**config.mk**
```make
export PLATFORM = asap7
export DESIGN_NAME = decoder_2x4_stream_flat
export DESIGN_NICKNAME = d
export VERILOG_FILES = /design/src/rtl/decoder_2x4_stream_if.sv /design/src/rtl/decoder_2x4_stream.sv /design/src/flat_wrapper.sv
export SDC_FILE = /design/constraint.sdc
export NUM_CORES = 1
export LEC_CHECK = 0
export BUFFER_PORTS_ARGS = -buffer_cell BUFx4_ASAP7_75t_R
export CORE_AREA = 2.5 2.5 6.6 6.8
export CORNER = BC
export CTS_BUF_LIST = BUFx4_ASAP7_75t_R
export DETAILED_ROUTE_END_ITERATION = 6
export DIE_AREA = 0 0 9.1 9.3
export PLACE_DENSITY = 0.79
export SLEW_MARGIN = 15
export SYNTH_ARGS = -nofsm -noshare
export SYNTH_HDL_FRONTEND = slang
export SYNTH_SLANG_ARGS = --single-unit
```
**constraint.sdc**
```tcl
# times in ps, capacitances in fF
create_clock -name clk -period 220 [get_ports clk]
set_clock_uncertainty 5 [all_clocks]
set_input_delay 44 -clock clk [delete_from_list [all_inputs] [get_ports clk]]
set_output_delay 44 -clock clk [all_outputs]
set_load 2 [all_outputs]
```
**src/rtl/decoder_2x4_stream_if.sv**
```systemverilog
// Stream bus for decoder_2x4_stream: code input handshake, one-hot output handshake
// and per-code counter readback.
interface decoder_2x4_stream_if #(
    parameter int unsigned CNT_W = 8
);
    logic             in_valid;
    logic             in_ready;
    logic [1:0]       in_code;
    logic             out_valid;
    logic             out_ready;
    logic [3:0]       out_onehot;
    logic             clr_cnt;
    logic [1:0]       cnt_sel;
    logic [CNT_W-1:0] cnt_val;

    modport slave (
        input  in_valid, in_code, out_ready, clr_cnt, cnt_sel,
        output in_ready, out_valid, out_onehot, cnt_val
    );

    modport master (
        output in_valid, in_code, out_ready, clr_cnt, cnt_sel,
        input  in_ready, out_valid, out_onehot, cnt_val
    );
endinterface

```
**src/rtl/decoder_2x4_stream.sv**
```systemverilog
// 2-entry FIFO of 2-bit codes presenting the head as a one-hot word.
// Optional per-code transfer counters are enabled by DECODER_2X4_STREAM_CNT_EN.
module decoder_2x4_stream #(
    parameter int unsigned CNT_W = 8
) (
    input  logic                  clk,
    input  logic                  rst_n,
    decoder_2x4_stream_if.slave   bus
);

    typedef enum logic [1:0] {
        EMPTY = 2'd0,
        ONE   = 2'd1,
        FULL  = 2'd2
    } state_t;

    state_t     r_state;
    logic [1:0] r_head;
    logic [1:0] r_tail;
    logic [3:0] r_onehot;

    logic w_push;
    logic w_pop;
    logic w_in_ready;
    logic w_out_valid;
    logic [CNT_W-1:0] w_cnt_val;

    function automatic logic [3:0] onehot_of(input logic [1:0] code);
        return 4'(4'b0001 << code);
    endfunction

    // Handshake flags depend on state flops only, never on out_ready.
    assign w_in_ready  = (r_state != FULL);
    assign w_out_valid = (r_state != EMPTY);
    assign w_push      = bus.in_valid && w_in_ready;
    assign w_pop       = w_out_valid && bus.out_ready;

    assign bus.in_ready   = w_in_ready;
    assign bus.out_valid  = w_out_valid;
    assign bus.out_onehot = r_onehot;
    assign bus.cnt_val    = w_cnt_val;

    always_ff @(posedge clk or negedge rst_n) begin
        if (!rst_n) begin
            r_state  <= EMPTY;
            r_head   <= 2'b00;
            r_tail   <= 2'b00;
            r_onehot <= 4'b0000;
        end else begin
            case (r_state)
                EMPTY: begin
                    if (w_push) begin
                        r_state  <= ONE;
                        r_head   <= bus.in_code;
                        r_onehot <= onehot_of(bus.in_code);
                    end
                end
                ONE: begin
                    if (w_push && w_pop) begin
                        r_head   <= bus.in_code;
                        r_onehot <= onehot_of(bus.in_code);
                    end else if (w_push) begin
                        r_state <= FULL;
                        r_tail  <= bus.in_code;
                    end else if (w_pop) begin
                        r_state  <= EMPTY;
                        r_onehot <= 4'b0000;
                    end
                end
                FULL: begin
                    if (w_pop) begin
                        r_state  <= ONE;
                        r_head   <= r_tail;
                        r_onehot <= onehot_of(r_tail);
                    end
                end
                default: begin
                    r_state  <= EMPTY;
                    r_onehot <= 4'b0000;
                end
            endcase
        end
    end

`ifdef DECODER_2X4_STREAM_CNT_EN
    logic [CNT_W-1:0] r_cnt [4];

    // Clear wins over a same-cycle increment; counts saturate at all-ones.
    always_ff @(posedge clk or negedge rst_n) begin
        if (!rst_n) begin
            for (int i = 0; i < 4; i++) r_cnt[i] <= '0;
        end else if (bus.clr_cnt) begin
            for (int i = 0; i < 4; i++) r_cnt[i] <= '0;
        end else if (w_pop && (r_cnt[r_head] != {CNT_W{1'b1}})) begin
            r_cnt[r_head] <= r_cnt[r_head] + CNT_W'(1);
        end
    end

    assign w_cnt_val = r_cnt[bus.cnt_sel];
`else
    logic w_unused_cnt_ctrl;

    assign w_unused_cnt_ctrl = ^{bus.clr_cnt, bus.cnt_sel};
    assign w_cnt_val         = '0;
`endif

endmodule

```
**src/flat_wrapper.sv**
```systemverilog
// flat-port wrapper written by rule: the top's interface ports become plain ports
module decoder_2x4_stream_flat 
#(
    parameter int unsigned CNT_W = 8
)
  (clk, rst_n, bus_in_valid, bus_in_code, bus_out_ready, bus_clr_cnt, bus_cnt_sel, bus_in_ready, bus_out_valid, bus_out_onehot, bus_cnt_val);
  decoder_2x4_stream_if #(.CNT_W(CNT_W)) bus_i ();
  input  logic clk;
  input  logic rst_n;
  input wire logic [$bits(bus_i.in_valid)-1:0] bus_in_valid;
  input wire logic [$bits(bus_i.in_code)-1:0] bus_in_code;
  input wire logic [$bits(bus_i.out_ready)-1:0] bus_out_ready;
  input wire logic [$bits(bus_i.clr_cnt)-1:0] bus_clr_cnt;
  input wire logic [$bits(bus_i.cnt_sel)-1:0] bus_cnt_sel;
  output wire logic [$bits(bus_i.in_ready)-1:0] bus_in_ready;
  output wire logic [$bits(bus_i.out_valid)-1:0] bus_out_valid;
  output wire logic [$bits(bus_i.out_onehot)-1:0] bus_out_onehot;
  output wire logic [$bits(bus_i.cnt_val)-1:0] bus_cnt_val;
  assign bus_i.in_valid = bus_in_valid;
  assign bus_i.in_code = bus_in_code;
  assign bus_i.out_ready = bus_out_ready;
  assign bus_i.clr_cnt = bus_clr_cnt;
  assign bus_i.cnt_sel = bus_cnt_sel;
  assign bus_in_ready = bus_i.in_ready;
  assign bus_out_valid = bus_i.out_valid;
  assign bus_out_onehot = bus_i.out_onehot;
  assign bus_cnt_val = bus_i.cnt_val;
  decoder_2x4_stream #(.CNT_W(CNT_W)) u_core (.clk(clk), .rst_n(rst_n), .bus(bus_i));
endmodule
```
### Yosys cells after proc, flatten, opt, wreduce, memory -nomap -nowiden

Cells that the tools add are included.

| operators by class | value |
|---|---|
| add/sub/neg operators | 0 |
| $mul | 0 |
| div/mod/pow operators | 0 |
| $lt $le $gt $ge | 0 |
| equal/unequal tests | 9 |
| shift operators | 2 |
| multiplexer cells | 12 |
| bitwise operators | 1 |
| reduce and logical (&&, ||, !) cells | 8 |

Operators by type and width:

| operator | number |
|---|---|
| $mux 4 | 5 |
| $pmux 4 s3 | 1 |
| $mux 2 | 5 |
| $reduce_and 4->1 | 2 |
| $shl 1x2->4 const A | 2 |
| $ne 3x1->1 const B | 2 |
| $pmux 2 s3 | 1 |
| $ne 2x1->1 const B | 2 |
| $ne 2x2->1 const B | 2 |
| $logic_and 1x1->1 | 3 |
| $ne 3x3->1 const B | 1 |
| $reduce_and 3->1 | 1 |
| $eq 2x1->1 const B | 1 |
| $eq 2x2->1 const B | 1 |
| $logic_not 2->1 | 1 |
| $reduce_bool 2->1 | 1 |
| $not 1->1 | 1 |

| word-level totals | value |
|---|---|
| register bits after elaboration | 8 |
| latch bits | 0 |
| bits in writable memories | 0 |
| ROM bits | 0 |
| input port bits | 9 |
| output and inout port bits | 14 |
| word-level logic and storage cells | 35 |
| memories | 0 |

### Depth between registers and ports, before layout

Gate-level depths: netlist (run 1).

| depth | value |
|---|---|
| word-level depth | 6 |
| gate-level depth with buffers | 4 |
| gate-level depth less buffers | 4 |

### Worst setup path after synthesis (run 1)

No wires, ideal clock.

| path | value |
|---|---|
| kind | register -> output |
| start | register u_core.r_state[1] |
| end | output bus_in_ready |
| data arrival time | 105.3 ps |
| data required time | 171.0 ps |
| setup slack | 65.7 ps |
| cell stages (with the launch flop) | 4 |
| path buffers | 0 |
| path through | DFFASRHQNx1 INVx1 AND2x2 INVx1 |

| between the ends | value |
|---|---|
| longest elaborated chain between the ends | 1 |

RTL lines:

| what | RTL line | text |
|---|---|---|
| start, declared | decoder_2x4_stream.sv:17 | `state_t r_state;` |
| start signal, assigned | decoder_2x4_stream.sv:45 | `r_state <= EMPTY;` |
| start signal, assigned | decoder_2x4_stream.sv:53 | `r_state <= ONE;` |
| start signal, assigned | decoder_2x4_stream.sv:63 | `r_state <= FULL;` |
| $ne 2x2->1 | decoder_2x4_stream.sv:33 | `assign w_in_ready = (r_state != FULL);` |
| end, declared | flat_wrapper.sv:15 | `output wire logic [$bits(bus_i.in_ready)-1:0] bus_in_ready;` |

No other way between the ends.

### Worst setup path after layout (run 1)

Ends and elaborated chain as after synthesis.

==> out/metrics.yaml, run 1 <==
first_iter_violations: 18
ant_nets: 0
ys_seq_area_share_pct: 40.47
fin_nets: 94
vias: 538
worst_pin_slew_ps: 47.88
leakagePower_uw: 0.004384
drc_errors: 0
dieArea_um2: 84.63
clkTransAtPathRegs_ps: 9
core_area_um2: 16.40
finalSetupViolCount: 0
final-hold-violation-count: 0
postCtsSetupRepairBufs: 0
h-tree-depth: 1
fin_crit_ps: 212.4
overflow: 0
drive_gt1_share_pct: 27.71
cts_buffers: 3
hp-class: "in2async"
p_int_uw: 170.6
cts_hold_buf: 0
cts_buffer_depth: 2
yosys.area.top_type: "DFFASRHQNx1"
clock-root-buffer: "BUFx4"
m4_length_um: 17
grt_pass1_wl_um: 259
n_antenna_cell: 0
grt_setup_unrepaired: "false"
final_common_cell: "BUFx4"
wl_per_cell_um: 1.416
io_buffers: 11
place.gp.congestion: 0.4680
dr_wl_m3_um: 77
path_class: "reg2out"
post_drt_via_cell_ratio: 4.761
cts_resized: 0
design_power_total_uw: 254.2
max_freq_mhz: 4709
firstDrtPassIters: 2
p_sw_uw: 83.59
maxCapViolCount: 0
routed.top_layer: "M5"
clock_latency_ps: 34
post-route-period-util_pct: 96.53
grt_max_degree: 9
ir_drop_uv: 6086
p_clk_share_pct: 19.7
routed_wirelength_um: 160
pwr-share-comb_pct: 44.2
arrival_ps: 163
fp.dieH_um: 9.300
wl_m2_um: 51
p_seq_share_pct: 36.0
die_width_um: 9.100
syn_area_um2: 7.494
power_density_nw_per_um2: 25870
layout_common_cells: "BUFx4 (14), INVx1 (13), AO21x1 (10)"
synth.area.top_cells: "DFFASRHQNx1 (40%), AO21x1 (12%), BUFx2 (7.8%)"
slew_violations: 0
synth_seq_cells: 8
worstPathRequired_ps: 171
critPathLaunchType: "register"
synth_cell_types: 15
worstPathMaxFanout: 7
syn_to_final_growth_pct: 31.13
outcome: "finished clean"
num_io_pins: 23
switching_share_pct: 32.88
end_kind: "output port"
num_rows: 15
finalSetupTns_ps: 0
postSynthCellCount: 63
synth_top_area_share_pct: 40.47
hpwl_um: 143.7
slew-limit-headroom_pct: 85.04
syn_avg_cell_area_um2: 0.1190
ys_warn_count: 1
cts_tree: "done"
cts_sinks: 8
initial_utilization_pct: 45.69
grt_pass1_vias: 569
grt.total_usage_pct: 2.498
## registers in the layout (all words and copies together) (netlist names)
signal                 count
u_core.bus.out_onehot      4
u_core.r_tail              2
u_core.r_state             2
## critical path, cell delays in order (launching register included)
cell and delay (ps):
DFFASRHQNx1 59, INVx1 20, AND2x2 24, INVx1 7
BUFx4 19
## worst paths after layout
kind                                                 startpoint                                   end  slack [ps]  depth (start not counted)
max reg2reg                       u_core.r_state[1]$_DFFE_PN0P_  u_core.bus.out_onehot[3]$_DFFE_PN0P_          61                          4
min in group clk                                 bus_in_code[0]          u_core.r_tail[0]$_DFFE_PN0P_          25                          2
max in group asynchronous                                 rst_n         u_core.r_state[0]$_DFFE_PN0P_         196                          1
min                                                       rst_n          u_core.r_tail[1]$_DFFE_PN0P_           4                          1
min reg2reg                u_core.bus.out_onehot[3]$_DFFE_PN0P_  u_core.bus.out_onehot[3]$_DFFE_PN0P_          52                          3
max                               u_core.r_state[1]$_DFFE_PN0P_                          bus_in_ready           8                          4
## logic make-up (layout without fill, tap and decap cells)
family                 Yosys count  count (layout)  share of synthesized area [%]
AO/OA/AOI/OAI                   20              20                          28.21
other                            2              16                          1.167
flip-flops                       8               8                          40.47
buffers and inverters           21              27                          15.37
AND/OR/NAND/NOR                 12              12                          14.79
## power groups by stage
stage	clock [uW]	combinational [uW]	sequential (uW)
6_report	50.2	112	91.6
3_5_place_dp	0	114	92.7
4_1_cts	51.2	114	91.8
5_1_grt	53.2	118	93.2
3_3_place_gp	0	112	92.2
2_1_floorplan	0	80.8	90.7
## per-stage QoR
stage,hold slack (ps),cell area [um2],cells,utilization [%],setup slack (ps)
after floorplan,22.10,8.106,77,-,65.73
after global placement,44.20,9.521,110,58.04,45.60
after detailed placement,44.65,9.521,110,58.04,43.83
after CTS,3.280,9.827,113,59.91,6.477
after global routing,2.878,9.827,113,59.91,1.119
final,3.600,9.827,113,59.91,7.640
## final cells by class
| cell class | instances | area, um2 |
|---|---|---|
| clock buffer | 3 | 0.3062 |
| fill | 113 | 6.576 |
| inverter | 13 | 0.5686 |
| multi-input combinational | 32 | 3.222 |
| sequential | 8 | 3.033 |
| tap | 30 | 0.8748 |
| tie | 16 | 0.6998 |
| timing repair buffer | 11 | 1.123 |
## synth_stat cells
master       number
AO21x1           10
AND2x4            1
BUFx2             8
NAND2x1           3
AND3x1            2
INVx1            13
AND2x2            3
AO22x1            1
TIELOx1           1
TIEHIx1           1
DFFASRHQNx1       8
AO32x1            4
AO211x2           1
OA21x2            4
NOR2x1            3
## metal layers
layer | vias to the layer above | global-route usage, %
M2 | 272 | 3.892
M4 | 14 | 1.092
M3 | 30 | 5.148
M1 | 222 | -
M7 | - | 0
M6 | 0 | 0
M5 | 0 | 2.055
No activity file was read; power rests on OpenSTA's default activity.
==> inputs of run 2 (changes only) <==
- CORE_AREA: 2.5 2.5 6.6 6.8 -> not set
- CORE_MARGIN: not set -> 2.5
- CORE_UTILIZATION: not set -> 40
- DIE_AREA: 0 0 9.1 9.3 -> not set
- PLACE_DENSITY: 0.79 -> 0.71
==> run 2 against run 1 <==
Effect of this change:
- worst hold slack lost 0.43 ps
- sequential share of layout area stayed put
- wire length decreased by 5.0%
- non-clock buffer count unchanged
- flip-flop and latch count unchanged
- register-to-register slack barely moved
- worst setup slack gained 0.32 ps
- critical path depth stayed put
- highest routed layer unchanged
- global-route usage decreased by 0.36 points
- count of clock-buffer cells in the layout did not move
- total power shrank 0.16%
- core utilization decreased by 3.0 points
==> out/metrics.yaml, run 2 (same netlist as run 1, synthesis figures left out) <==
worstPathMaxFanout: 7  # unchanged
finalSetupTns_ps: 0  # unchanged
grt_pass1_vias: 503  # -12%
max_freq_mhz: 4716  # +0.15%
routed_wirelength_um: 152  # -5.0%
hp-class: "in2async"
vias: 540  # +0.37%
clock-root-buffer: "BUFx4"
core_area_um2: 17.28  # +5.3%
slew-limit-headroom_pct: 85.23  # +0.19 points
cts_tree: "done"
stdcell_count: 113  # unchanged
first_iter_violations: 33  # +15
fp.dieH_um: 9.328  # +0.30%
critPathMostFrequentCell: "INVx1"
h-tree-depth: 1  # unchanged
clkTransAtPathRegs_ps: 10  # about the same
leakagePower_uw: 0.004384  # unchanged
firstDrtPassIters: 2  # unchanged
post-route-period-util_pct: 96.38  # -0.15 points
fin_nets: 94  # unchanged
overflow: 0  # unchanged
drive_gt1_share_pct: 27.71  # unchanged
cts_sinks: 8  # unchanged
outcome: "finished clean"
end_kind: "output port"
cts_buffers: 3  # unchanged
worst_pin_slew_ps: 47.27  # -0.6034 ps
num_io_pins: 23  # unchanged
grt_setup_unrepaired: "false"
die_width_um: 9.328  # +2.5%
maxCapViolCount: 0  # unchanged
slew_violations: 0  # unchanged
critPathLaunchType: "register"
final-hold-violation-count: 0  # unchanged
path_class: "reg2out"
grt_pass1_wl_um: 231  # -11%
cts_resized: 0  # unchanged
place.gp.congestion: 0.4637  # -0.92%
m4_usage_pct: 1.204  # +0.11 points
hpwl_um: 135.5  # -5.7%
worstPathRequired_ps: 171  # about the same
syn_to_final_growth_pct: 31.13  # unchanged
grt_max_degree: 9  # unchanged
drc_errors: 0  # unchanged
wl_per_cell_um: 1.345  # -5.0%
arrival_ps: 163  # about the same
crit_chain: "INVx1, AND2x2, INVx1, BUFx4"
wl_m2_um: 51  # unchanged
power_density_nw_per_um2: 25830  # -0.16%
ir_drop_uv: 5309  # -13%
layout_common_cells: "BUFx4 (14), INVx1 (13), AO21x1 (10)"
largest_register_ffs: 4  # unchanged
clock_latency_ps: 34  # about the same
use_m3_pct: 3.920  # -1.2 points
grt.total_usage_pct: 2.142  # -0.36 points
finalSetupViolCount: 0  # unchanged
post_drt_via_cell_ratio: 4.779  # +0.37%
ant_nets: 0  # unchanged
final_common_cell: "BUFx4"
io_buffers: 11  # unchanged
fin_ws_ps: 7.961  # +0.3209 ps
critPathMaxStageDelay_ps: 58  # about the same
cts_hold_buf: 0  # unchanged
dpl.cell_count: 110  # unchanged
cts_buffer_depth: 2  # unchanged
busiest_layer: "M3"
use_m2_pct: 3.567  # -0.33 points
initial_utilization_pct: 43.38  # -2.3 points
num_rows: 15  # unchanged
dieArea_um2: 87.01  # +2.8%
crit_path_top_delay_cell: "DFFASRHQNx1"
postCtsSetupRepairBufs: 0  # unchanged
n_antenna_cell: 0  # unchanged
fin_crit_ps: 212.0  # -0.3209 ps
m4_length_um: 18  # +5.9%
place_ws_ps: 44.40  # +0.5679 ps
dr_wl_m3_um: 67  # -13%
## run 2: cell counts in the layout (fill, tap and decap cells not counted)
No cell type changed its count.
## run 2: worst max-delay path: cells and delay by family, from the launching register on
kind / cells / cell delay [ps]
flip-flops: 1 / 58
buffers and inverters: 3 / 45
AND/OR/NAND/NOR: 1 / 24
## run 2: layout make-up
class / count / area, um2
tie cells: 16 / 0.6998
well taps: 30 / 0.8748
repair buffers: 11 / 1.123
fillers: 99 / 7.450
clock buffers: 3 / 0.3062
multi-input cells: 32 / 3.222
inverters: 13 / 0.5686
flip-flops and latches: 8 / 3.033
## run 2: where the power goes
group          internal (uW)  switching (uW)  leakage [uW]
combinational           61.7            50.1       0.00324
sequential              76.5            15.0      0.000914
clock                   32.4            18.1      0.000228
## run 2: per-stage QoR
step	cell area [um2]	utilization (%)	power, uW	hold slack [ps]
5_1_grt	9.827	56.88	263.1	2.971
6_report	9.827	56.88	253.8	3.175
3_5_place_dp	9.521	55.11	205.7	44.57
4_1_cts	9.827	56.88	256.1	3.149
3_3_place_gp	9.521	55.11	204.2	44.40
2_1_floorplan	8.106	-	171.6	22.10
## run 2: final timing paths
check,startpoint,endpoint,slack [ps],depth (start not counted)
worst max-delay path,u_core.r_state[1]$_DFFE_PN0P_,bus_in_ready,8,4
worst min-delay path,rst_n,u_core.r_tail[0]$_DFFE_PN0P_,3,1
worst max register to register,u_core.r_state[1]$_DFFE_PN0P_,u_core.bus.out_onehot[1]$_DFFE_PN0P_,62,4
worst min register to register,u_core.bus.out_onehot[0]$_DFFE_PN0P_,u_core.bus.out_onehot[0]$_DFFE_PN0P_,52,3
max in group asynchronous,rst_n,u_core.r_state[0]$_DFFE_PN0P_,196,1
min in group clk,bus_in_code[1],u_core.r_tail[1]$_DFFE_PN0P_,25,2
## run 2: metal layers
layer  vias to the layer above  share of wire (%)
M2                         268                 34
M1                         222                  -
M6                           0                  0
M3                          36                 44
M7                           -                  0
M5                           0                9.9
M4                          14                 12
==> inputs of run 3 (changes only) <==
- ABC_AREA: not set -> 1
- ABC_CLOCK_PERIOD_IN_PS: not set -> 220
- PLACE_DENSITY: 0.71 -> 0.68
==> run 3 against run 2 <==
Effect of this change:
- via count up 3.7%
- fmax about the same
- critical path depth decreased by 1
- register-to-register slack got worse by 9 ps
- largest power group unchanged
- sequential share of layout area is 5.0 points lower
- first-iteration DRC count down 97%
- die area increased by 15%
==> out/metrics.yaml, run 3 <==
fin_nets: 100  # +6.4%
core_area_um2: 22.80  # +32%
final_common_cell: "BUFx4"
grt.total_usage_pct: 2.162  # +0.020 points
ys.flop_type: "DFFASRHQNx1"
routed_wirelength_um: 165  # +8.6%
ant_nets: 0  # unchanged
synth_cell_types: 23  # +8
hpwl_um: 151.7  # +12%
overflow: 0  # unchanged
place.gp.congestion: 0.4512  # -2.7%
ys_warn_count: 1  # unchanged
syn_area_um2: 10.06  # +34%
fillers: 131  # +32%
h-tree-depth: 1  # unchanged
cp_num_cells: 3  # -1
final_util_pct: 51.41  # -5.5 points
syn_avg_cell_area_um2: 0.1397  # +17%
postSynthCellCount: 72  # +14%
max_freq_mhz: 4718  # about the same
fin_ws_ps: 8.057  # +0.09654 ps
crit_chain: "AND2x2, INVx1, BUFx4"
final-hold-violation-count: 0  # unchanged
worst_pin_slew_ps: 85.13  # +37.86 ps
critical_path_buf_inv_count: 2  # -1
cts_sinks: 8  # unchanged
first_iter_violations: 1  # -97%
dieArea_um2: 100.3  # +15%
hp-class: "in2async"
critPathLaunchType: "register"
largest_register_ffs: 4  # unchanged
clkTransAtPathRegs_ps: 9  # about the same
finalSetupViolCount: 0  # unchanged
worstPathRequired_ps: 171  # about the same
cts_buffer_depth: 2  # unchanged
cp_top_family: "flip-flops"
synthTopCellsByCount: "INVx1 (10), OAI21x1 (10), BUFx2 (8), DFFASRHQNx1 (8), NOR2x1 (6)"
stdcell_count: 123  # +8.8%
maxCapViolCount: 0  # unchanged
clock-root-buffer: "BUFx4"
n_antenna_cell: 0  # unchanged
grt_pass1_vias: 567  # +13%
r2r_cells: 4  # unchanged
outcome: "finished clean"
yosys.area.top_type: "DFFASRHQNx1"
cts_tree: "done"
power_density_nw_per_um2: 31060  # +20%
grt_setup_unrepaired: "false"
die_width_um: 10.02  # +7.4%
critPathMaxStageDelay_ps: 74  # +15 ps
slew-limit-headroom_pct: 73.40  # -12 points
path_class: "reg2out"
drive_gt1_share_pct: 31.46  # +3.7 points
synth.area.top_cells: "DFFASRHQNx1 (30%), OAI21x1 (12%), BUFx12f (7.8%)"
arrival_ps: 163  # about the same
layout_common_cells: "BUFx4 (14), INVx1 (10), OAI21x1 (10)"
design_power_total_uw: 364.1  # +43%
fp.dieH_um: 10.02  # +7.4%
num_io_pins: 23  # unchanged
num_rows: 17  # +2
firstDrtPassIters: 2  # unchanged
slew_violations: 0  # unchanged
io_buffers: 11  # unchanged
leakagePower_uw: 0.005727  # +31%
drc_errors: 0  # unchanged
grt_pass1_wl_um: 269  # +16%
async_reset_ff_share_pct: 100.0  # unchanged
cts_buffers: 3  # unchanged
synth_top_area_share_pct: 30.14  # -10 points
postCtsSetupRepairBufs: 0  # unchanged
post_drt_via_cell_ratio: 4.553  # -4.7%
fin_crit_ps: 211.9  # -0.09654 ps
grt_max_degree: 9  # unchanged
syn_to_final_growth_pct: 16.52
dpl.cell_count: 120  # +9.1%
finalSetupTns_ps: 0  # unchanged
ir_drop_uv: 9656  # +82%
cts_resized: 0  # unchanged
post-route-period-util_pct: 96.34  # about the same
cts_hold_buf: 0  # unchanged
worstPathMaxFanout: 6  # -1
wl_per_cell_um: 1.341  # -0.27%
initial_utilization_pct: 44.12  # +0.74 points
clock_latency_ps: 34  # about the same
ys_seq_area_share_pct: 30.14  # -10 points
end_kind: "output port"
vias: 560  # +3.7%
synth_seq_cells: 8  # unchanged
place_ws_ps: 44.21  # -0.1846 ps
crit_path_top_delay_cell: "DFFASRHQNx1"
## run 3: cell types whose count changed after synthesis, sizes merged, moves of 3 or more
cell   before  now
AO21       10    1
NAND3       0    4
BUF         8   11
NOR2        3    6
AO32        4    0
AOI21       0    3
OA21        4    1
OAI21       0   10
## run 3: cell type report
type	count	area [um2]	share of cell area, %
flip-flops and latches	8	3.033	25.87
clock buffers	3	0.3062	2.612
inverters	13	0.7290	6.219
tie cells	16	0.6998	5.970
repair buffers	11	1.123	9.577
multi-input cells	38	4.841	41.29
well taps	34	0.9914	8.458
## run 3: cells by family (layout without fill, tap and decap cells)
family                 after synthesis  after routing  share of synthesized area [%]
other                                2             16                         0.8696
AOI/OAI and AO/OA                   18             18                          21.45
buffers and inverters               24             27                          20.87
and+or+nand+nor                     20             20                          26.67
DFF                                  8              8                          30.14
## run 3: worst paths after layout
| path | start | end | slack [ps] |
|---|---|---|---|
| worst max-delay path | u_core.r_state[0]$_DFFE_PN0P_ | bus_out_valid | 8 |
| worst min-delay path | rst_n | u_core.bus.out_onehot[2]$_DFFE_PN0P_ | 3 |
| worst max register to register | u_core.r_state[0]$_DFFE_PN0P_ | u_core.bus.out_onehot[2]$_DFFE_PN0P_ | 53 |
| worst min register to register | u_core.bus.out_onehot[0]$_DFFE_PN0P_ | u_core.bus.out_onehot[0]$_DFFE_PN0P_ | 39 |
| max in group asynchronous | rst_n | u_core.r_state[1]$_DFFE_PN0P_ | 196 |
| min in group clk | bus_in_valid | u_core.r_state[0]$_DFFE_PN0P_ | 19 |
## run 3: where the power goes
group | total (uW) | internal, uW | switching (uW)
Combinational | 197 | 84.4 | 112
Clock | 50.6 | 32.4 | 18.2
Sequential | 117 | 83.5 | 33.3
Total | 364 | 200 | 164
## run 3: per-stage QoR
step | cell area [um2] | hold slack (ps)
detailed placement | 11.42 | 39.48
global route | 11.72 | 2.987
finish | 11.72 | 3.474
floorplan | 10.67 | 22.10
global placement | 11.42 | 39.33
CTS | 11.72 | 3.104
## run 3: metal layers
metal	wire (um)	global-route usage [%]	vias up
M3	74	3.775	30
M2	58	4.124	277
M5	17	1.671	2
M4	14	1.129	17
M1	-	-	234
M6	0	0	0
M7	0	0	-
